Note: the PDK is modified. The flow below ran on IHP SG13G2 with a modified .lib file, in which the cells' delays, pin capacitances and power were randomly rescaled. The results are therefore not those of the original IHP SG13G2. The other PDK files (.lef, .gds, wire RC) are unchanged.

**src/rtl/block_stack_pkg.sv**
```systemverilog
// Shared types, widths and helpers for the block-stacking game row controller.
package block_stack_pkg;

    localparam int unsigned POS_W  = 9;
    localparam int unsigned SIZE_W = 4;

    typedef enum logic [2:0] {
        IDLE,
        MOVE,
        STOP1,
        STOP2,
        COMMIT,
        OVER,
        WON
    } state_e;

    localparam logic DIR_RIGHT = 1'b0;
    localparam logic DIR_LEFT  = 1'b1;

    // Inclusive right pixel of a block; computed one bit wider so the span cannot wrap.
    function automatic logic [POS_W-1:0] block_end(input logic [POS_W-1:0]  start,
                                                   input logic [SIZE_W-1:0] size,
                                                   input int unsigned       unit_log2);
        logic [POS_W:0] span;
        span = {1'b0, start} + ({{(POS_W + 1 - SIZE_W){1'b0}}, size} << unit_log2)
               - {{POS_W{1'b0}}, 1'b1};
        return span[POS_W-1:0];
    endfunction

endpackage

```
**src/rtl/step_timer.sv**
```systemverilog
// Free-running tick generator: one tick every period_i enabled cycles, clearable.
module step_timer (
    input  logic        clk,
    input  logic        resetn,
    input  logic        clear_i,
    input  logic        enable_i,
    input  logic [23:0] period_i,
    output logic        tick_o
);

    logic [23:0] count_q, count_d;
    logic        at_end;

    assign at_end = (count_q >= period_i - 24'd1);

    always_comb begin
        count_d = count_q;
        tick_o  = 1'b0;
        if (clear_i) begin
            count_d = '0;
        end else if (enable_i) begin
            if (at_end) begin
                tick_o  = 1'b1;
                count_d = '0;
            end else begin
                count_d = count_q + 24'd1;
            end
        end
    end

    always_ff @(posedge clk) begin
        if (!resetn) begin
            count_q <= '0;
        end else begin
            count_q <= count_d;
        end
    end

endmodule

```
**src/rtl/block_row_controller.sv**
```systemverilog
// Moves the current block, hands it to the intersection checker on stop, and
// commits the trimmed overlap as the new previous row.
module block_row_controller
    import block_stack_pkg::*;
#(
    parameter logic [8:0]  X_MIN          = 9'd8,
    parameter logic [8:0]  X_MAX          = 9'd311,
    parameter int unsigned UNIT_LOG2      = 3,
    parameter logic [3:0]  INIT_SIZE      = 4'd3,
    parameter logic [3:0]  ROWS           = 4'd12,
    parameter logic [23:0] TICKS_PER_STEP = 24'd2_500_000,
    parameter logic [23:0] SPEEDUP        = 24'd100_000
) (
    input  logic       clk,
    input  logic       resetn,
    input  logic       start_game,
    input  logic       stop_btn,
    input  logic       intersect_true,
    output logic       stop_true,
    output logic [8:0] curr_block_start,
    output logic [8:0] curr_block_end,
    output logic [3:0] curr_block_size,
    output logic [8:0] prev_block_start,
    output logic [8:0] prev_block_end,
    output logic [3:0] prev_block_size,
    output logic [3:0] row,
    output logic       draw_req,
    output logic       game_over,
    output logic       game_won
);

    localparam logic [POS_W:0] UNIT = (POS_W + 1)'(1 << UNIT_LOG2);

    state_e             state_q, state_d;
    logic               dir_q, dir_d;
    logic [POS_W-1:0]   curr_start_q, curr_start_d;
    logic [POS_W-1:0]   curr_end_q, curr_end_d;
    logic [SIZE_W-1:0]  curr_size_q, curr_size_d;
    logic [POS_W-1:0]   prev_start_q, prev_start_d;
    logic [POS_W-1:0]   prev_end_q, prev_end_d;
    logic [SIZE_W-1:0]  prev_size_q, prev_size_d;
    logic [3:0]         row_q, row_d;
    logic               over_q, over_d;
    logic               won_q, won_d;

    logic               tick;
    logic               timer_clear;
    logic [23:0]        period;
    logic [27:0]        slow_prod;
    logic [28:0]        period_diff;

    logic [POS_W:0]     end_plus;
    logic [POS_W:0]     start_plus;
    logic [POS_W:0]     start_minus;
    logic               can_right;
    logic               can_left;

    logic               no_prev;
    logic [POS_W-1:0]   new_end;
    logic [POS_W:0]     new_span;
    logic [POS_W:0]     new_units;
    logic [SIZE_W-1:0]  new_size;
    logic               unused_bits;

    // Period shrinks per row; a negative or tiny result saturates at the floor of 4.
    assign slow_prod   = 28'(row_q) * 28'(SPEEDUP);
    assign period_diff = {5'd0, TICKS_PER_STEP} - {1'b0, slow_prod};
    assign period      = (period_diff[28] || (period_diff[27:0] < 28'd4)) ? 24'd4
                                                                          : period_diff[23:0];

    step_timer u_step_timer (
        .clk      (clk),
        .resetn   (resetn),
        .clear_i  (timer_clear),
        .enable_i (state_q == MOVE),
        .period_i (period),
        .tick_o   (tick)
    );

    assign end_plus    = {1'b0, curr_end_q} + UNIT;
    assign start_plus  = {1'b0, curr_start_q} + UNIT;
    assign start_minus = {1'b0, curr_start_q} - UNIT;
    assign can_right   = (end_plus <= {1'b0, X_MAX});
    assign can_left    = ({1'b0, curr_start_q} >= ({1'b0, X_MIN} + UNIT));

    assign no_prev   = (prev_start_q == '0) && (prev_end_q == '0);
    assign new_end   = (no_prev || (curr_end_q < prev_end_q)) ? curr_end_q : prev_end_q;
    assign new_span  = {1'b0, new_end} - {1'b0, curr_start_q} + {{POS_W{1'b0}}, 1'b1};
    assign new_units = new_span >> UNIT_LOG2;
    assign new_size  = new_units[SIZE_W-1:0];

    assign unused_bits = ^{new_units[POS_W:SIZE_W], period_diff[27:24]};

    always_comb begin
        state_d      = state_q;
        dir_d        = dir_q;
        curr_start_d = curr_start_q;
        curr_end_d   = curr_end_q;
        curr_size_d  = curr_size_q;
        prev_start_d = prev_start_q;
        prev_end_d   = prev_end_q;
        prev_size_d  = prev_size_q;
        row_d        = row_q;
        over_d       = over_q;
        won_d        = won_q;
        timer_clear  = 1'b0;

        unique case (state_q)
            IDLE, OVER, WON: begin
                if (start_game) begin
                    curr_start_d = X_MIN;
                    curr_size_d  = INIT_SIZE;
                    curr_end_d   = block_end(X_MIN, INIT_SIZE, UNIT_LOG2);
                    prev_start_d = '0;
                    prev_end_d   = '0;
                    prev_size_d  = '0;
                    row_d        = '0;
                    dir_d        = DIR_RIGHT;
                    over_d       = 1'b0;
                    won_d        = 1'b0;
                    timer_clear  = 1'b1;
                    state_d      = MOVE;
                end
            end
            MOVE: begin
                // A stop that lands on a tick wins; the block freezes where it was.
                if (stop_btn) begin
                    state_d = STOP1;
                end else if (tick) begin
                    if (dir_q == DIR_RIGHT) begin
                        if (can_right) begin
                            curr_start_d = start_plus[POS_W-1:0];
                        end else if (can_left) begin
                            dir_d        = DIR_LEFT;
                            curr_start_d = start_minus[POS_W-1:0];
                        end
                    end else begin
                        if (can_left) begin
                            curr_start_d = start_minus[POS_W-1:0];
                        end else if (can_right) begin
                            dir_d        = DIR_RIGHT;
                            curr_start_d = start_plus[POS_W-1:0];
                        end
                    end
                    curr_end_d = block_end(curr_start_d, curr_size_q, UNIT_LOG2);
                end
            end
            STOP1: begin
                state_d = STOP2;
            end
            STOP2: begin
                if (intersect_true) begin
                    state_d = COMMIT;
                end else begin
                    over_d  = 1'b1;
                    state_d = OVER;
                end
            end
            COMMIT: begin
                prev_start_d = curr_start_q;
                prev_end_d   = new_end;
                prev_size_d  = new_size;
                row_d        = row_q + 4'd1;
                if ((row_q + 4'd1) == ROWS) begin
                    won_d   = 1'b1;
                    state_d = WON;
                end else begin
                    curr_size_d  = new_size;
                    curr_start_d = X_MIN;
                    curr_end_d   = block_end(X_MIN, new_size, UNIT_LOG2);
                    dir_d        = DIR_RIGHT;
                    timer_clear  = 1'b1;
                    state_d      = MOVE;
                end
            end
            default: begin
                state_d = IDLE;
            end
        endcase
    end

    always_ff @(posedge clk) begin
        if (!resetn) begin
            state_q      <= IDLE;
            dir_q        <= DIR_RIGHT;
            curr_start_q <= '0;
            curr_end_q   <= '0;
            curr_size_q  <= '0;
            prev_start_q <= '0;
            prev_end_q   <= '0;
            prev_size_q  <= '0;
            row_q        <= '0;
            over_q       <= 1'b0;
            won_q        <= 1'b0;
        end else begin
            state_q      <= state_d;
            dir_q        <= dir_d;
            curr_start_q <= curr_start_d;
            curr_end_q   <= curr_end_d;
            curr_size_q  <= curr_size_d;
            prev_start_q <= prev_start_d;
            prev_end_q   <= prev_end_d;
            prev_size_q  <= prev_size_d;
            row_q        <= row_d;
            over_q       <= over_d;
            won_q        <= won_d;
        end
    end

    assign stop_true        = (state_q == STOP1) || (state_q == STOP2);
    assign draw_req         = (state_q == COMMIT);
    assign curr_block_start = curr_start_q;
    assign curr_block_end   = curr_end_q;
    assign curr_block_size  = curr_size_q;
    assign prev_block_start = prev_start_q;
    assign prev_block_end   = prev_end_q;
    assign prev_block_size  = prev_size_q;
    assign row              = row_q;
    assign game_over        = over_q;
    assign game_won         = won_q;

endmodule

```
**config.mk**
```make
export PLATFORM = ihp-sg13g2
export DESIGN_NAME = block_row_controller
export DESIGN_NICKNAME = d
export VERILOG_FILES = /design/src/rtl/block_stack_pkg.sv /design/src/rtl/step_timer.sv /design/src/rtl/block_row_controller.sv
export SDC_FILE = /design/constraint.sdc
export NUM_CORES = 1
export LEC_CHECK = 0
export BUFFER_PORTS_ARGS = -buffer_cell sg13g2_buf_2
export CORE_UTILIZATION = 30
export DETAILED_ROUTE_END_ITERATION = 8
export LIB_FILES = /design/modified/sg13g2_stdcell_typ_1p20V_25C.lib
export PLACE_DENSITY = 0.54
export SLEW_MARGIN = 20
export SYNTH_ARGS = -nofsm -noshare
export SYNTH_HDL_FRONTEND = slang
export SYNTH_SLANG_ARGS = --single-unit
```
**constraint.sdc**
```tcl
create_clock -name clk -period 2.2 [get_ports clk]
set_input_delay 0.22 -clock clk [delete_from_list [all_inputs] [get_ports clk]]
set_output_delay 0.22 -clock clk [all_outputs]
set_load 0.03 [all_outputs]
```
**ihp-sg13g2_excerpts/config.mk**
```make
# Excerpt of ihp-sg13g2/config.mk
# A value set with ?= is a default, which the design's own settings replace.
export DONT_USE_CELLS += \
sg13g2_lgcp_1 \
sg13g2_sighold \
sg13g2_slgcp_1 \
sg13g2_dfrbp_2
export IO_PLACER_V ?= Metal2
export IO_PLACER_H ?= Metal3
export MIN_ROUTING_LAYER    ?= Metal2
export MAX_ROUTING_LAYER    ?= Metal5
```
**ihp-sg13g2_excerpts/tech.lef**
```lef
# Excerpt of ihp-sg13g2/lef/sg13g2_tech.lef
LAYER Metal2
  TYPE ROUTING ;
  DIRECTION VERTICAL ;
  PITCH 0.48 ;
  WIDTH 0.20 ;
END Metal2
LAYER Metal3
  TYPE ROUTING ;
  DIRECTION HORIZONTAL ;
  PITCH 0.42 ;
  WIDTH 0.20 ;
END Metal3
LAYER Metal4
  TYPE ROUTING ;
  DIRECTION VERTICAL ;
  PITCH 0.48 ;
  WIDTH 0.20 ;
END Metal4
LAYER Metal5
  TYPE ROUTING ;
  DIRECTION HORIZONTAL ;
  PITCH 0.42 ;
  WIDTH 0.20 ;
END Metal5
# Excerpt of ihp-sg13g2/lef/sg13g2_stdcell.lef
SITE CoreSite
  CLASS CORE ;
  SIZE 0.48 BY 3.78 ;
END CoreSite
```
**ihp-sg13g2_excerpts/setRC.tcl**
```tcl
# Excerpt of ihp-sg13g2/setRC.tcl
# kohm/um and pF/um, for estimates until the routed wires are extracted.
set_layer_rc -layer Metal2 -resistance 2.53519E-03 -capacitance 1.69121E-04
set_layer_rc -layer Metal3 -resistance 1.54329E-03 -capacitance 1.82832E-04
set_layer_rc -layer Metal4 -resistance 6.31424E-04 -capacitance 1.66454E-04
set_layer_rc -layer Metal5 -resistance 6.84051E-04 -capacitance 8.57431E-05
set_wire_rc -signal -resistance 2.07259E-03 -capacitance 1.73072E-04
set_wire_rc -clock -resistance 2.48603E-03 -capacitance 1.44812E-04
```
**ihp-sg13g2_excerpts/modified/cells.lib**
```liberty
/* Modified .lib (not the original IHP SG13G2 values) */
/* Excerpt of the modified library that the flow read. Cells: for some kinds of gate, the type with
   the most instances after synthesis of run 1. Some cells of the worst setup path after synthesis
   of run 1 are included. Delay tables are given for some arcs of that path, cut to the rows and
   columns near its slews and loads. Where several tables fit an arc's edges, the slowest sets its
   delay; tables that set no delay on this path are left out. Further tables are examples, with
   their first few index points only. Other cells, attributes and tables are omitted. */
/* /design/modified/sg13g2_stdcell_typ_1p20V_25C.lib (modified) */
library (sg13g2_stdcell_typ_1p20V_25C) {
  delay_model : table_lookup;
  capacitive_load_unit (1,pf);
  leakage_power_unit : "1pW";
  time_unit : "1ns";
  voltage_unit : "1V";
  input_threshold_pct_fall : 50;
  input_threshold_pct_rise : 50;
  nom_voltage : 1.2;
  output_threshold_pct_fall : 50;
  output_threshold_pct_rise : 50;
  slew_lower_threshold_pct_fall : 20;
  slew_lower_threshold_pct_rise : 20;
  slew_upper_threshold_pct_fall : 80;
  slew_upper_threshold_pct_rise : 80;
  power_lut_template (POWER_7x7ds1) {
    variable_1 : input_transition_time;
    variable_2 : total_output_net_capacitance;
  }
  lu_table_template (TIMING_DELAY_7x7ds1) {
    variable_1 : input_net_transition;
    variable_2 : total_output_net_capacitance;
  }
  power_lut_template (passive_POWER_7x1ds1) {
    variable_1 : input_transition_time;
  }
  cell (sg13g2_a21oi_1) {
    area : 9.072;
    cell_leakage_power : 99.595;
    pin (Y) {
      direction : "output";
      function : "!((A1*A2)+B1)";
      internal_power () {
        related_pin : "B1";
        rise_power (POWER_7x7ds1) {
          index_1 ("0.0186, 0.0966, 0.174");
          index_2 ("0.001, 0.0234");
          values ( \
            "0.00231502, 0.00277691", \
            "0.00225366, 0.00252001", \
            "0.00241263, 0.00244099" \
          );
        }
      }
    }
    pin (A1) {
      direction : "input";
      capacitance : 0.00388796;
      rise_capacitance : 0.00385184;
      fall_capacitance : 0.00392408;
    }
    pin (A2) {
      direction : "input";
      capacitance : 0.00393384;
      rise_capacitance : 0.00399361;
      fall_capacitance : 0.00387408;
    }
    pin (B1) {
      direction : "input";
      capacitance : 0.00371299;
      rise_capacitance : 0.00380395;
      fall_capacitance : 0.00362205;
    }
  }
  cell (sg13g2_a221oi_1) {
    area : 14.5152;
    pin (Y) {
      direction : "output";
      function : "!((A1*A2)+(B1*B2)+C1)";
      timing () {
        related_pin : "A2";
        timing_sense : negative_unate;
        timing_type : combinational;
        when : "(A1 * B1 * !B2 * !C1)";
        cell_rise (TIMING_DELAY_7x7ds1) {
          index_1 ("0.0186, 0.0966, 0.174");
          index_2 ("0.001, 0.0234, 0.039");
          values ( \
            "0.116249, 0.311913, 0.446399", \
            "0.14591, 0.342807, 0.477495", \
            "0.166061, 0.365758, 0.50066" \
          );
        }
      }
    }
    pin (A1) {
      direction : "input";
      capacitance : 0.00382685;
      rise_capacitance : 0.00379421;
      fall_capacitance : 0.00385949;
    }
    pin (A2) {
      direction : "input";
      capacitance : 0.00387319;
      rise_capacitance : 0.00393548;
      fall_capacitance : 0.00381091;
    }
    pin (B1) {
      direction : "input";
      capacitance : 0.00377264;
      rise_capacitance : 0.00376191;
      fall_capacitance : 0.00378338;
    }
    pin (B2) {
      direction : "input";
      capacitance : 0.00389656;
      rise_capacitance : 0.00397997;
      fall_capacitance : 0.00381316;
    }
    pin (C1) {
      direction : "input";
      capacitance : 0.00368411;
      rise_capacitance : 0.00378405;
      fall_capacitance : 0.00358417;
    }
  }
  cell (sg13g2_and2_1) {
    area : 9.072;
    cell_leakage_power : 78.4377;
    pin (X) {
      direction : "output";
      function : "(A*B)";
      timing () {
        related_pin : "A";
        timing_sense : positive_unate;
        timing_type : combinational;
        cell_rise (TIMING_DELAY_7x7ds1) {
          index_1 ("0.0186, 0.0966, 0.174");
          index_2 ("0.001, 0.0234, 0.039");
          values ( \
            "0.0457453, 0.0932066, 0.123362", \
            "0.0679562, 0.116089, 0.146192", \
            "0.0825316, 0.131235, 0.161493" \
          );
        }
      }
    }
    pin (A) {
      direction : "input";
      capacitance : 0.00282224;
      rise_capacitance : 0.00282425;
      fall_capacitance : 0.00282022;
    }
    pin (B) {
      direction : "input";
      capacitance : 0.00281509;
      rise_capacitance : 0.00287434;
      fall_capacitance : 0.00275584;
    }
  }
  cell (sg13g2_buf_1) {
    area : 7.2576;
    cell_leakage_power : 70.6029;
    pin (X) {
      direction : "output";
      function : "A";
    }
    pin (A) {
      direction : "input";
      capacitance : 0.00248973;
      rise_capacitance : 0.002522;
      fall_capacitance : 0.00245746;
    }
  }
  cell (sg13g2_buf_8) {
    area : 23.5872;
    pin (X) {
      direction : "output";
      function : "A";
      timing () {
        related_pin : "A";
        timing_sense : positive_unate;
        timing_type : combinational;
        cell_rise (TIMING_DELAY_7x7ds1) {
          index_1 ("0.0966, 0.174");
          index_2 ("0.001, 0.1872, 0.312");
          values ( \
            "0.0702589, 0.125771, 0.15856", \
            "0.088707, 0.145692, 0.17841" \
          );
        }
      }
    }
    pin (A) {
      direction : "input";
      capacitance : 0.00942236;
      rise_capacitance : 0.00957974;
      fall_capacitance : 0.00926499;
    }
  }
  cell (sg13g2_dfrbpq_1) {
    area : 48.9888;
    cell_leakage_power : 336.941;
    pin (Q) {
      direction : "output";
      function : "IQ";
      timing () {
        related_pin : "CLK";
        timing_sense : non_unate;
        timing_type : rising_edge;
        cell_rise (TIMING_DELAY_7x7ds1) {
          index_1 ("0.0186, 0.0966");
          index_2 ("0.0234, 0.039, 0.0648");
          values ( \
            "0.172814, 0.2066, 0.262659", \
            "0.202568, 0.236445, 0.292224" \
          );
        }
      }
    }
    pin (CLK) {
      direction : "input";
      capacitance : 0.00409913;
      rise_capacitance : 0.00439464;
      fall_capacitance : 0.00375436;
      internal_power () {
        rise_power (passive_POWER_7x1ds1) {
          index_1 ("0.0186, 0.0966, 0.174");
          values ( \
            "0.00806416, 0.00778216, 0.00780144" \
          );
        }
      }
    }
    pin (D) {
      direction : "input";
      capacitance : 0.00210104;
      rise_capacitance : 0.0020861;
      fall_capacitance : 0.00211599;
    }
    pin (RESET_B) {
      direction : "input";
      capacitance : 0.00752826;
      rise_capacitance : 0.00754295;
      fall_capacitance : 0.007516;
    }
    ff (IQ,IQN) {
      clear : "RESET_B'";
      clocked_on : "CLK";
      next_state : "D";
    }
  }
  cell (sg13g2_inv_1) {
    area : 5.4432;
    cell_leakage_power : 32.1316;
    pin (Y) {
      direction : "output";
      function : "!(A)";
      timing () {
        related_pin : "A";
        timing_sense : negative_unate;
        timing_type : combinational;
        cell_rise (TIMING_DELAY_7x7ds1) {
          index_1 ("0.0186, 0.0966, 0.174");
          index_2 ("0.001, 0.0234");
          values ( \
            "0.0170687, 0.0704644", \
            "0.0330617, 0.105725", \
            "0.0410512, 0.133655" \
          );
        }
      }
    }
    pin (A) {
      direction : "input";
      capacitance : 0.00352696;
      rise_capacitance : 0.00359062;
      fall_capacitance : 0.00346332;
    }
  }
  cell (sg13g2_mux2_1) {
    area : 18.144;
    cell_leakage_power : 162.584;
    pin (X) {
      direction : "output";
      function : "(!S*A0)+(S*A1)";
      timing () {
        related_pin : "A0";
        timing_sense : positive_unate;
        timing_type : combinational;
        cell_rise (TIMING_DELAY_7x7ds1) {
          index_1 ("0.0186, 0.0966");
          index_2 ("0.001, 0.0234, 0.039");
          values ( \
            "0.0645429, 0.122237, 0.158501", \
            "0.0935559, 0.151521, 0.187865" \
          );
        }
      }
    }
    pin (A0) {
      direction : "input";
      capacitance : 0.00339227;
      rise_capacitance : 0.00344407;
      fall_capacitance : 0.00334046;
    }
    pin (A1) {
      direction : "input";
      capacitance : 0.00351922;
      rise_capacitance : 0.00357082;
      fall_capacitance : 0.00346763;
    }
    pin (S) {
      direction : "input";
      capacitance : 0.00616138;
      rise_capacitance : 0.00621784;
      fall_capacitance : 0.00610492;
    }
  }
  cell (sg13g2_nand2_1) {
    area : 7.2576;
    cell_leakage_power : 54.4346;
    pin (Y) {
      direction : "output";
      function : "!(A*B)";
    }
    pin (A) {
      direction : "input";
      capacitance : 0.0031168;
      rise_capacitance : 0.00316185;
      fall_capacitance : 0.00307176;
    }
    pin (B) {
      direction : "input";
      capacitance : 0.00321637;
      rise_capacitance : 0.00334371;
      fall_capacitance : 0.00308902;
    }
  }
  cell (sg13g2_nand4_1) {
    area : 10.8864;
    pin (Y) {
      direction : "output";
      function : "!(A*B*C*D)";
      timing () {
        related_pin : "D";
        timing_sense : negative_unate;
        timing_type : combinational;
        cell_fall (TIMING_DELAY_7x7ds1) {
          index_1 ("0.0186, 0.0966, 0.174");
          index_2 ("0.001, 0.0234, 0.039");
          values ( \
            "0.0929111, 0.292197, 0.429452", \
            "0.121849, 0.324783, 0.462442", \
            "0.14168, 0.351048, 0.48931" \
          );
        }
      }
    }
    pin (A) {
      direction : "input";
      capacitance : 0.00310071;
      rise_capacitance : 0.00313467;
      fall_capacitance : 0.00306675;
    }
    pin (B) {
      direction : "input";
      capacitance : 0.00325117;
      rise_capacitance : 0.00335554;
      fall_capacitance : 0.00314679;
    }
    pin (C) {
      direction : "input";
      capacitance : 0.0032714;
      rise_capacitance : 0.00338949;
      fall_capacitance : 0.0031533;
    }
    pin (D) {
      direction : "input";
      capacitance : 0.00323929;
      rise_capacitance : 0.00337097;
      fall_capacitance : 0.00310761;
    }
  }
  cell (sg13g2_nor2_1) {
    area : 7.2576;
    cell_leakage_power : 63.8511;
    pin (Y) {
      direction : "output";
      function : "!(A+B)";
    }
    pin (A) {
      direction : "input";
      capacitance : 0.00349678;
      rise_capacitance : 0.00346401;
      fall_capacitance : 0.00352956;
    }
    pin (B) {
      direction : "input";
      capacitance : 0.00335692;
      rise_capacitance : 0.00344169;
      fall_capacitance : 0.00327214;
    }
  }
  cell (sg13g2_nor2b_1) {
    area : 9.072;
    pin (Y) {
      direction : "output";
      function : "!(A+!B_N)";
      timing () {
        related_pin : "B_N";
        timing_sense : positive_unate;
        timing_type : combinational;
        cell_rise (TIMING_DELAY_7x7ds1) {
          index_1 ("0.0186, 0.0966");
          index_2 ("0.001, 0.0234, 0.039");
          values ( \
            "0.0819553, 0.231647, 0.334013", \
            "0.120189, 0.270163, 0.372844" \
          );
        }
      }
    }
    pin (A) {
      direction : "input";
      capacitance : 0.003362;
      rise_capacitance : 0.00344699;
      fall_capacitance : 0.00327702;
    }
    pin (B_N) {
      direction : "input";
      capacitance : 0.00260582;
      rise_capacitance : 0.00264055;
      fall_capacitance : 0.0025711;
    }
  }
  cell (sg13g2_o21ai_1) {
    area : 9.072;
    cell_leakage_power : 79.7832;
    pin (Y) {
      direction : "output";
      function : "!((A1+A2)*B1)";
      timing () {
        related_pin : "A1";
        timing_sense : negative_unate;
        timing_type : combinational;
        cell_fall (TIMING_DELAY_7x7ds1) {
          index_1 ("0.0966, 0.174");
          index_2 ("0.001, 0.0234, 0.039");
          values ( \
            "0.0578376, 0.139478, 0.190971", \
            "0.0710099, 0.162975, 0.216502" \
          );
        }
      }
      internal_power () {
        related_pin : "B1";
        rise_power (POWER_7x7ds1) {
          index_1 ("0.0186, 0.0966");
          index_2 ("0.001, 0.0234");
          values ( \
            "0.00103568, 0.00134975", \
            "0.000941892, 0.00120541" \
          );
        }
      }
    }
    pin (A1) {
      direction : "input";
      capacitance : 0.0047876;
      rise_capacitance : 0.00491914;
      fall_capacitance : 0.00465607;
    }
    pin (A2) {
      direction : "input";
      capacitance : 0.00474365;
      rise_capacitance : 0.00500911;
      fall_capacitance : 0.0044782;
    }
    pin (B1) {
      direction : "input";
      capacitance : 0.00455767;
      rise_capacitance : 0.00468546;
      fall_capacitance : 0.00442989;
    }
  }
  cell (sg13g2_or2_1) {
    area : 9.072;
    cell_leakage_power : 72.3838;
    pin (X) {
      direction : "output";
      function : "(A+B)";
    }
    pin (A) {
      direction : "input";
      capacitance : 0.00249344;
      rise_capacitance : 0.00248389;
      fall_capacitance : 0.00250297;
    }
    pin (B) {
      direction : "input";
      capacitance : 0.00232009;
      rise_capacitance : 0.00237245;
      fall_capacitance : 0.00226772;
    }
  }
  cell (sg13g2_or3_1) {
    area : 12.7008;
    pin (X) {
      direction : "output";
      function : "(A+B+C)";
      timing () {
        related_pin : "B";
        timing_sense : positive_unate;
        timing_type : combinational;
        cell_fall (TIMING_DELAY_7x7ds1) {
          index_1 ("0.0186, 0.0966");
          index_2 ("0.001, 0.0234");
          values ( \
            "0.0845506, 0.134042", \
            "0.10314, 0.152808" \
          );
        }
      }
    }
    pin (A) {
      direction : "input";
      capacitance : 0.00262017;
      rise_capacitance : 0.00263086;
      fall_capacitance : 0.0026095;
    }
    pin (B) {
      direction : "input";
      capacitance : 0.00255291;
      rise_capacitance : 0.00259002;
      fall_capacitance : 0.00251579;
    }
    pin (C) {
      direction : "input";
      capacitance : 0.00242711;
      rise_capacitance : 0.00252438;
      fall_capacitance : 0.00232985;
    }
  }
  cell (sg13g2_tiehi) {
    area : 7.2576;
    cell_leakage_power : 29.033;
    pin (L_HI) {
      direction : "output";
      function : "1";
    }
  }
  cell (sg13g2_xnor2_1) {
    area : 14.5152;
    cell_leakage_power : 105.174;
    pin (Y) {
      direction : "output";
      function : "!(A^B)";
      timing () {
        related_pin : "B";
        timing_sense : positive_unate;
        timing_type : combinational;
        when : "A";
        cell_rise (TIMING_DELAY_7x7ds1) {
          index_1 ("0.0186, 0.0966, 0.174");
          index_2 ("0.001, 0.0234, 0.039");
          values ( \
            "0.0592226, 0.11736, 0.154602", \
            "0.087288, 0.146736, 0.184325", \
            "0.105861, 0.166086, 0.203856" \
          );
        }
      }
    }
    pin (A) {
      direction : "input";
      capacitance : 0.00618397;
      rise_capacitance : 0.00622048;
      fall_capacitance : 0.00614746;
    }
    pin (B) {
      direction : "input";
      capacitance : 0.00559714;
      rise_capacitance : 0.00562057;
      fall_capacitance : 0.00557371;
    }
  }
}
```
# results with the modified .lib
# Cells and area after synthesis of run 1, for the excerpt's cell types
# cell_type n total_area_um2
set synth_cells_by_type {}
lappend synth_cells_by_type {o21ai_1 82 743.9}
lappend synth_cells_by_type {a21oi_1 73 662.3}
lappend synth_cells_by_type {dfrbpq_1 69 3380.2}
lappend synth_cells_by_type {nand2_1 67 486.3}
lappend synth_cells_by_type {nor2_1 61 442.7}
lappend synth_cells_by_type {buf_1 44 319.3}
lappend synth_cells_by_type {inv_1 36 196.0}
lappend synth_cells_by_type {xnor2_1 26 377.4}
lappend synth_cells_by_type {and2_1 25 226.8}
lappend synth_cells_by_type {a221oi_1 18 261.3}
lappend synth_cells_by_type {nor2b_1 14 127.0}
lappend synth_cells_by_type {nand4_1 12 130.6}
lappend synth_cells_by_type {mux2_1 10 181.4}
lappend synth_cells_by_type {or2_1 9 81.6}
lappend synth_cells_by_type {buf_8 7 165.1}
lappend synth_cells_by_type {or3_1 6 76.2}
lappend synth_cells_by_type {tiehi 1 7.3}
lappend synth_cells_by_type {{types not in the excerpt (26)} 226 2660.9}
lappend synth_cells_by_type {total 786 10526.3}

# Cell delays on the worst setup path before layout of run 1
# No wires, ideal clock.
dict set report synth_path_start {
  path_type {register to register}
  launch_clock_arrival_ns 0.0000
}
# cell_type arc edges input_transition_ns load_pF arc_delay_ns
set synth_path_arcs {}
lappend synth_path_arcs {dfrbpq_1 CLK->Q rise->rise 0.0000 0.0396 0.2007}
lappend synth_path_arcs {buf_8 A->X rise->rise 0.1310 0.0298 0.0872}
lappend synth_path_arcs {nor2b_1 B_N->Y rise->rise 0.0250 0.0115 0.1552}
lappend synth_path_arcs {o21ai_1 A1->Y rise->fall 0.1422 0.0118 0.1079}
lappend synth_path_arcs {or3_1 B->X fall->fall 0.0779 0.0028 0.1028}
lappend synth_path_arcs {buf_2 A->X fall->fall 0.0224 0.0219 0.0682}
lappend synth_path_arcs {a21o_1 B1->X fall->fall 0.0346 0.0028 0.1000}
lappend synth_path_arcs {buf_2 A->X fall->fall 0.0269 0.0217 0.0696}
lappend synth_path_arcs {a221oi_1 A1->Y fall->rise 0.0344 0.0038 0.1346}
lappend synth_path_arcs {a221oi_1 B1->Y rise->fall 0.1150 0.0038 0.0938}
lappend synth_path_arcs {a221oi_1 A2->Y fall->rise 0.0749 0.0056 0.1782}
lappend synth_path_arcs {xnor2_1 B->Y rise->rise 0.1372 0.0075 0.1143}
lappend synth_path_arcs {nand4_1 D->Y rise->fall 0.0940 0.0089 0.1920}
lappend synth_path_arcs {o21ai_1 B1->Y fall->rise 0.1618 0.0021 0.0523}
dict set report synth_capture {
  arrival_ns 1.6569
  t_required_ns 2.0990
  setup_slack_ns 0.4420
}

# results with the modified .lib
==> out/qor.txt, run 1 <==
Outcome - finished, violations left
Failing checks - fanout limit
Post-synth top area share - 32.1%
Final Critical Period - 1.98 ns
Clock transition at path regs - 0.02 ns
Setup Skew - 0.00776 ns
Placed Area - 11200 um^2
Largest area contributor in the netlist - dfrbpq_1
Max Cap Viol - 0
Netlist Area Pre-Place - 10500 um^2
Area contributors post-synth - dfrbpq_1 32%, o21ai_1 7.1%, a21oi_1 6.3%
#FFs+latches synth - 69
Final Core Density - 34.9%
Sink Count - 69
Initial Util - 30.4%
Max_slew headroom - 84.0%
Setup TNS - 0 ns
WL/cell - 26.1 um
Pwr dens - 278 nW/um^2
CP Class - flop to flop
Avg Inst Size Synth - 13.4 um^2
Startpoint Class - flop
Worst EP required - 2.32 ns
CTS tree - done
Nets - 932
Max-fanout violation count - 1
Inserted Diodes - 0
Hold-fix buffers at CTS - 0
Most frequent cells in the layout - 82 x o21ai_1, 73 x a21oi_1, 69 x dfrbpq_1, 69 x tiehi, 68 x buf_1
Register Area - 3380 um^2
Commonest non-fill, non-tap cell in the layout - o21ai_1
Worst-Skew Late Latency - 0.23 ns
Initial antenna violation count - 0
Synthesized instance count - 786
Vias - 5711
First-pass GRT wire length - 38.1 mm
Multi-input logic area - 5970 um^2
Die span in x - 222 um
Complex-gate fraction of the synthesized area - 21.3%
Routed Antenna Nets - 0
Chip Height - 222 um
Tap Count - 0
Hold Path Class - input port to flop
CTS Root Cell - buf_8
Die area - 49400 um^2
Leak - 751 nW
Fraction of layout cells with a size suffix above 1 - 11.4%
Mux cell area share after synthesis - 1.91%
Tcrit/Tclk final - 90.0%
IO Pins - 57
Placer's final routability congestion estimate - 0.473
Pin count of the biggest net entering global routing - 17
Finished Layout Cells - 936
Post-route cell area - 12100 um^2
DRC violations left - 0
Slew @ Worst Pin - 0.402 ns
Critical path arrival - 2.10 ns
Routed WL - 24.4 mm
Number of distinct library cells after synthesis - 43
First-pass detailed-route iteration total - 4
Crit path max fanout - 7
Largest family of logic cells by synthesized area - simple AND/OR/NAND/NOR gates
Metal4 wire length - 648 um
Top Metal Used - Metal4
Maximum clock rate - 505 MHz
Hold Vio Cnt, Final - 0
Area Overhead vs Synth - 14.7%
RSZ-0062 raised after global routing - no
CP Capture Type - flop
Post-place setup slack - 0.182 ns
All-layer global routing usage - 6.68%
Metal2 Wirelength - 11.8 mm
Row count - 49
Yosys warns - 1
H-tree Lvls - 4
Port-buffer cells - 50
Dpl hpwl - 19.2 mm
Total grt overflow - 0
Inserted Clock Buffers - 17
DRC marker count from the first detailed-route iteration - 361
Setup Viol. Count Final - 0
Post CTS Setup Buffer Count - 0
Simple-gate share of the synthesized area - 29.0%
DP Cell Count - 906
Worst-case clock buffer depth - 2
Metal3 wire len - 11.9 mm
PostCTS Resize Cnt - 0
XOR/XNOR Fraction of Synth Area - 4.55%
# fillers - 2356
Worst IR drop on VDD - 15000 uV
CORE AREA - 34600 um^2
Vias in the first global route - 5944
Max Slew Vio Count - 0
Via/cell ratio - 6.10
Final WS setup - 0.220 ns
Sequential-to-total area share from yosys stat - 32.1%
## worst paths after layout
| path | start | to | slack, ns | cells after the start |
|---|---|---|---|---|
| max | curr_block_end[8] | curr_block_end[6] | 0.22 | 11 |
| min | intersect_true | game_over | 0.23 | 4 |
| max reg2reg | curr_block_end[8] | curr_block_end[6] | 0.22 | 11 |
| min reg2reg | game_over | game_over | 0.25 | 2 |
## routing by layer
| metal | up-vias | track usage (%) |
|---|---|---|
| Metal5 | - | 0 |
| Metal4 | 0 | 0.0178 |
| Metal3 | 77 | 12.0 |
| Metal2 | 2634 | 14.9 |
| Metal1 | 3000 | - |
## layout make-up
type | count | area share (%)
flip-flops and latches | 69 | 28.0
repair buffers | 128 | 8.89
tie cells | 75 | 4.51
clock buffers | 28 | 7.53
inverters | 36 | 1.62
multi-input cells | 600 | 49.5
## cell usage after synthesis (all sizes together)
cell type / number
o21ai: 82
buf: 79
a21oi: 76
dfrbpq: 69
nand2: 68
nor2: 64
nand3: 41
inv: 36
nand2b: 27
and2: 26
xnor2: 26
a22oi: 23
a21o: 22
nor3: 21
a221oi: 18
nor2b: 16
nor4: 16
nand4: 12
mux2: 11
or2: 11
and3: 9
nand3b: 7
or3: 7
xor2: 7
and4: 6
or4: 4
tiehi: 1
tielo: 1
## critical path: stages, from the launching register on
cell      delay (ns)
dfrbpq_1        0.19
buf_1           0.17
nand2b_1        0.13
o21ai_1         0.09
or3_1           0.17
a21o_1          0.20
a221oi_1        0.17
a221oi_1        0.10
a221oi_1        0.22
xnor2_1         0.16
nand4_1         0.23
o21ai_1         0.06
## report_power, final
group,switching [mW],internal (mW)
Combinational,0.388,0.172
Sequential,0.0434,1.28
Clock,0.569,0.908
## cell families after synthesis
logic type             Yosys count
multiplexers                    11
buffers and inverters          115
flip-flops                      69
XOR/XNOR                        33
AO/OA/AOI/OAI                  221
AND/OR/NAND/NOR                335
other                            2
## through the flow
step | hold slack (ns) | total power, mW
after floorplan | 0.240 | 1.78
after global placement | 0.251 | 1.89
after detailed placement | 0.248 | 1.89
after CTS | 0.217 | 3.39
after global routing | 0.228 | 3.52
final | 0.226 | 3.36
## flip-flops by register name (all words and copies together) (netlist names)
| signal | count |
|---|---|
| prev_block_start | 6 |
| row | 4 |
| dir_q | 1 |
| u_step_timer.count_q | 22 |
| state_q | 3 |
| curr_block_start | 6 |
| curr_block_size | 4 |
| prev_block_end | 9 |
| game_over | 1 |
| game_won | 1 |
| prev_block_size | 4 |
| curr_block_end | 8 |
Note: power is estimated with default switching activity, not from simulation.
==> run 2: changes to the inputs <==
--- a/config.mk
+++ b/config.mk
@@ -5,11 +5,11 @@
 export SDC_FILE = /design/constraint.sdc
 export NUM_CORES = 1
 export LEC_CHECK = 0
-export BUFFER_PORTS_ARGS = -buffer_cell sg13g2_buf_2
 export CORE_UTILIZATION = 30
 export DETAILED_ROUTE_END_ITERATION = 8
+export DONT_BUFFER_PORTS = 1
 export LIB_FILES = /design/modified/sg13g2_stdcell_typ_1p20V_25C.lib
-export PLACE_DENSITY = 0.54
+export PLACE_DENSITY = 0.52
 export SLEW_MARGIN = 20
 export SYNTH_ARGS = -nofsm -noshare
 export SYNTH_HDL_FRONTEND = slang
# results with the modified .lib
==> out/qor.txt, run 2 (synthesis results as in run 1) <==
Outcome - finished, violations left
Failing checks - fanout limit
Routed Antenna Nets - 0 (unchanged)
Worst-Skew Late Latency - 0.24 ns (about the same)
Commonest non-fill, non-tap cell in the layout - buf_1
Tcrit/Tclk final - 90.8% (+0.79 points)
Register Area - 3380 um^2 (unchanged)
Slew @ Worst Pin - 0.386 ns (-0.0166 ns)
Leak - 759 nW (+1.1%)
Critical-path top delay cell - buf_1
DP Cell Count - 873 (-3.6%)
Inserted Clock Buffers - 17 (unchanged)
Grt Metal3 use - 11.9% (-0.098 points)
Row count - 49 (unchanged)
GR Layer Usage Metal4 - 0% (-0.018 points)
Vias - 5697 (-0.25%)
DRC violations left - 0 (unchanged)
Max Slew Vio Count - 0 (unchanged)
Placed Area - 10800 um^2 (-3.1%)
Number of flip-flops in the largest register - 22 (unchanged)
Final Core Density - 34.0% (-0.90 points)
Worst EP required - 2.32 ns (about the same)
# fillers - 2329 (-1.1%)
CP Capture Type - flop
Worst R2R End - curr_block_size[2]
Metal2 usage - 15.3% (+0.37 points)
Hold Vio Cnt, Final - 0 (unchanged)
Maximum clock rate - 501 MHz (-0.87%)
Total grt overflow - 0 (unchanged)
Die span in x - 222 um (unchanged)
Biggest register - u_step_timer.count_q
Reg2Reg Depth - 12 (+1)
CP Class - flop to flop
CTS tree - done
R2r setup slk - 0.20 ns (-0.02 ns)
Most frequent cells in the layout - 85 x buf_1, 82 x o21ai_1, 73 x a21oi_1, 69 x dfrbpq_1, 69 x tiehi
Sink Count - 69 (unchanged)
Max Cap Viol - 0 (unchanged)
Nets - 902 (-3.2%)
Total Power - 3.36 mW (about the same)
Tap Count - 0 (unchanged)
Placer's final routability congestion estimate - 0.475 (+0.25%)
WL/cell - 27.3 um (+4.5%)
Max incr delay on CP - 0.20 ns (-0.03 ns)
Multi-input logic area - 5970 um^2 (about the same)
Post-route cell area - 11800 um^2 (-2.6%)
All-layer global routing usage - 6.73% (+0.051 points)
Dpl hpwl - 19.7 mm (+2.2%)
Crit path max-delay family - simple AND/OR/NAND/NOR gates
Setup Viol. Count Final - 0 (unchanged)
First-pass GRT wire length - 38.0 mm (-0.25%)
Grt peak-use layer - Metal2
Chip Height - 222 um (unchanged)
Pwr dens - 286 nW/um^2 (+2.7%)
Inserted Diodes - 0 (unchanged)
Hold-fix buffers at CTS - 0 (unchanged)
CORE AREA - 34600 um^2 (unchanged)
Crit path cell chain - buf_1 > nand2b_1 > o21ai_1 > or3_1 > a21o_2 > buf_1 > nand3_1 > nand3_1 > a221oi_1 > xnor2_1 > nand2_1 > o21ai_1
Setup crit start - curr_block_end[8]
Worst IR drop on VDD - 7770 uV (-48%)
Port-buffer cells - 0 (-100%)
Hold Path Class - input port to flop
First-pass detailed-route iteration total - 4 (unchanged)
Max-fanout violation count - 1 (unchanged)
Final Critical Period - 2.00 ns (+0.0174 ns)
Setup crit end - curr_block_size[2]
Via/cell ratio - 6.29 (+3.1%)
Worst r2r src - curr_block_end[8]
IO Pins - 57 (unchanged)
Clock transition at path regs - 0.02 ns (about the same)
H-tree Lvls - 4 (unchanged)
Setup Skew - 0.0199 ns (+0.0121 ns)
CP bufs+invs - 2 (+1)
Number of stages on the worst setup path - 12 (+1)
Startpoint Class - flop
Hold_sp - resetn
Worst-case clock buffer depth - 2 (unchanged)
Fraction of layout cells with a size suffix above 1 - 6.73% (-4.7 points)
Routed WL - 24.7 mm (+1.1%)
DRC marker count from the first detailed-route iteration - 329 (-8.9%)
Initial Util - 30.4% (unchanged)
Pin count of the biggest net entering global routing - 17 (unchanged)
Critical path arrival - 2.12 ns (+0.02 ns)
CTS Root Cell - buf_8
Die area - 49400 um^2 (unchanged)
Vias in the first global route - 5698 (-4.1%)
Finished Layout Cells - 906 (-3.2%)
Initial antenna violation count - 0 (unchanged)
Crit path max fanout - 8 (+1)
Area Overhead vs Synth - 11.8%
Max_slew headroom - 84.6% (+0.66 points)
[run 2: changes by cell type in the layout (fill, tap and decap cells not counted)]
| cell | before | now |
|---|---|---|
| buf_2 | 55 | 10 |
| buf_1 | 68 | 85 |
| buf_4 | 15 | 13 |
| a21o_1 | 22 | 21 |
| a21o_2 | 0 | 1 |
[run 2: cell type report]
cell class	count	share of cell area, %
timing repair buffer	98	6.46
tie	75	4.63
sequential	69	28.7
clock buffer	28	7.73
inverter	36	1.67
multi-input combinational	600	50.8
[run 2: per-stage QoR]
stage / hold slack, ns / setup TNS [ns] / setup slack, ns
global placement: 0.254 / 0 / 0.125
finish: 0.0640 / 0 / 0.202
floorplan: 0.240 / 0 / 0.442
detailed placement: 0.254 / 0 / 0.133
CTS: 0.0612 / 0 / 0.0946
global route: 0.0615 / -0.00185 / -0.00185
[run 2: routing by layer]
layer | wire (um) | vias to the layer above
Metal1 | - | 2942
Metal2 | 11900 | 2646
Metal3 | 12200 | 109
Metal4 | 651 | 0
Metal5 | 0 | -
[run 2: worst min path at each step]
| stage | endpoint | slack (ns) | cells past startpoint |
|---|---|---|---|
| after floorplan | u_step_timer.count_q[3] | 0.24 | 2 |
| after global placement | u_step_timer.count_q[7] | 0.25 | 1 |
| after CTS | state_q[1] | 0.06 | 1 |
| after detailed placement | u_step_timer.count_q[7] | 0.25 | 1 |
| after global routing | state_q[1] | 0.06 | 1 |
| final | state_q[1] | 0.06 | 1 |
[run 2: report_power, final]
group	internal [mW]	switching, mW	total [mW]
Combinational	0.163	0.376	0.538
Clock	0.909	0.581	1.49
Sequential	1.28	0.0530	1.33
[run 2: what timing repair did]
action                                  CTS  global route
resized for setup                         0             2
endpoints found under the setup margin    0             7
setup buffers                             0             5
==> run 3: changes to the inputs <==
--- a/config.mk
+++ b/config.mk
@@ -5,11 +5,11 @@
 export SDC_FILE = /design/constraint.sdc
 export NUM_CORES = 1
 export LEC_CHECK = 0
-export CORE_UTILIZATION = 30
+export CORE_UTILIZATION = 59
 export DETAILED_ROUTE_END_ITERATION = 8
 export DONT_BUFFER_PORTS = 1
 export LIB_FILES = /design/modified/sg13g2_stdcell_typ_1p20V_25C.lib
-export PLACE_DENSITY = 0.52
+export PLACE_DENSITY = 0.84
 export SLEW_MARGIN = 20
 export SYNTH_ARGS = -nofsm -noshare
 export SYNTH_HDL_FRONTEND = slang
# results with the modified .lib
==> out/qor.txt, run 3 (synthesis results as in run 1) <==
Leak - 233 nW (-69%)
Grt peak-use layer - Metal2
Tap Count - 0 (unchanged)
Die span in x - 169 um (-24%)
Number of flip-flops in the largest register - 22 (unchanged)
Dpl hpwl - 17.9 mm (-9.1%)
Setup Viol. Count Final - 0 (unchanged)
All-layer global routing usage - 11.0% (+4.3 points)
Slew @ Worst Pin - 0.411 ns (+0.0251 ns)
H-tree Lvls - 4 (unchanged)
Setup TNS - 0 ns (unchanged)
Inserted Diodes - 0 (unchanged)
Commonest non-fill, non-tap cell in the layout - o21ai_1
Hold-fix buffers at CTS - 0 (unchanged)
CTS tree - done
Routed Antenna Nets - 0 (unchanged)
Max Cap Viol - 0 (unchanged)
Final WS setup - 0.104 ns (-0.0986 ns)
GR Layer Usage Metal4 - 0.466% (+0.47 points)
Pwr dens - 254 nW/um^2 (-11%)
Outcome - finished, violations left
CTS Root Cell - buf_4
DRC violations left - 0 (unchanged)
DRC marker count from the first detailed-route iteration - 661 (+100%)
Pin count of the biggest net entering global routing - 17 (unchanged)
First-pass detailed-route iteration total - 5 (+1)
Setup Skew - 0.00525 ns (-0.0147 ns)
CORE AREA - 17100 um^2 (-51%)
Critical path arrival - 2.24 ns (+0.12 ns)
Failing checks - fanout limit
RSZ-0062 raised after global routing - no
Chip Height - 169 um (-24%)
Tcrit/Tclk final - 95.3% (+4.5 points)
CP Capture Type - flop
Worst EP required - 2.34 ns (+0.02 ns)
Worst IR drop on VDD - 4230 uV (-46%)
Startpoint Class - flop
Nets - 884 (-2.0%)
Metal2 usage - 26.3% (+11 points)
Initial Util - 61.6% (+31 points)
Max_slew headroom - 83.6% (-1.0 points)
First-pass GRT wire length - 36.5 mm (-4.0%)
Vias in the first global route - 5631 (-1.2%)
Row count - 34 (-31%)
PostCTS Resize Cnt - 0 (unchanged)
Sink Count - 69 (unchanged)
Hold Vio Cnt, Final - 0 (unchanged)
Die area - 28400 um^2 (-43%)
Initial antenna violation count - 0 (unchanged)
Biggest register - u_step_timer.count_q
Vias - 5991 (+5.2%)
CP Class - flop to flop
Clock transition at path regs - 0.03 ns (about the same)
Port-buffer cells - 0 (unchanged)
Routed WL - 22.8 mm (-7.5%)
Total grt overflow - 0 (unchanged)
Max Slew Vio Count - 0 (unchanged)
Post-place setup slack - 0.165 ns (+0.0325 ns)
Placer's final routability congestion estimate - 0.544 (+15%)
Maximum clock rate - 477 MHz (-4.7%)
Area Overhead vs Synth - 6.74%
Hold Path Class - input port to flop
Most frequent cells in the layout - 82 x o21ai_1, 74 x buf_1, 73 x a21oi_1, 69 x dfrbpq_1, 69 x tiehi
Crit path max fanout - 8 (unchanged)
IO Pins - 57 (unchanged)
Grt Metal3 use - 18.2% (+6.2 points)
Final Core Density - 65.8% (+32 points)
Post CTS Setup Buffer Count - 0 (unchanged)
Worst hold margin - 0.0288 ns (-0.0352 ns)
WL/cell - 25.7 um (-5.6%)
Max-fanout violation count - 1 (unchanged)
Worst-Skew Late Latency - 0.26 ns (+0.02 ns)
Worst-case clock buffer depth - 2 (unchanged)
Inserted Clock Buffers - 17 (unchanged)
Via/cell ratio - 6.75 (+7.3%)
Final Critical Period - 2.10 ns (+0.0986 ns)
Fraction of layout cells with a size suffix above 1 - 5.97% (-0.76 points)
-- run 3: final timing paths --
| check | start | endpoint | slack (ns) | depth (start not counted) |
|---|---|---|---|---|
| max | curr_block_end[6] | curr_block_end[8] | 0.10 | 11 |
| min | resetn | state_q[1] | 0.03 | 1 |
| max reg2reg | curr_block_end[6] | curr_block_end[8] | 0.10 | 11 |
| min reg2reg | u_step_timer.count_q[3] | u_step_timer.count_q[3] | 0.26 | 2 |
-- run 3: cell type report --
type,count,area [um^2]
clock buffers,28,552
fillers,865,5850
flip-flops and latches,69,3380
repair buffers,80,591
multi-input cells,600,5970
inverters,36,196
tie cells,75,544
-- run 3: through the flow --
stage          instance area [um^2]  power (mW)  instances
6_report                      11200        2.85        888
5_1_grt                       11200        2.97        888
4_1_cts                       11200        2.84        884
3_5_place_dp                  10700        1.85        856
3_3_place_gp                  10700        1.83        856
2_1_floorplan                 11100        1.78        859
-- run 3: critical path, stage by stage (launching register included) --
cell and delay (ns):
dfrbpq_1 0.20, or2_1 0.10, o21ai_1 0.19, buf_1 0.17
a21o_1 0.17, nand4_1 0.30, nand3_1 0.17, a22oi_1 0.10
o21ai_1 0.14, mux2_1 0.17, mux2_1 0.11, nand2b_1 0.15
-- run 3: routing by layer --
| layer | routed length [um] | part of all wire (%) |
|---|---|---|
| Metal2 | 10400 | 45 |
| Metal3 | 10800 | 47 |
| Metal4 | 1590 | 6.9 |
| Metal5 | 72 | 0.32 |
-- run 3: report_power, final --
part	switching [mW]	total, mW	internal [mW]
clock network	0.464	0.986	0.522
logic	0.379	0.537	0.158
registers	0.0513	1.33	1.28
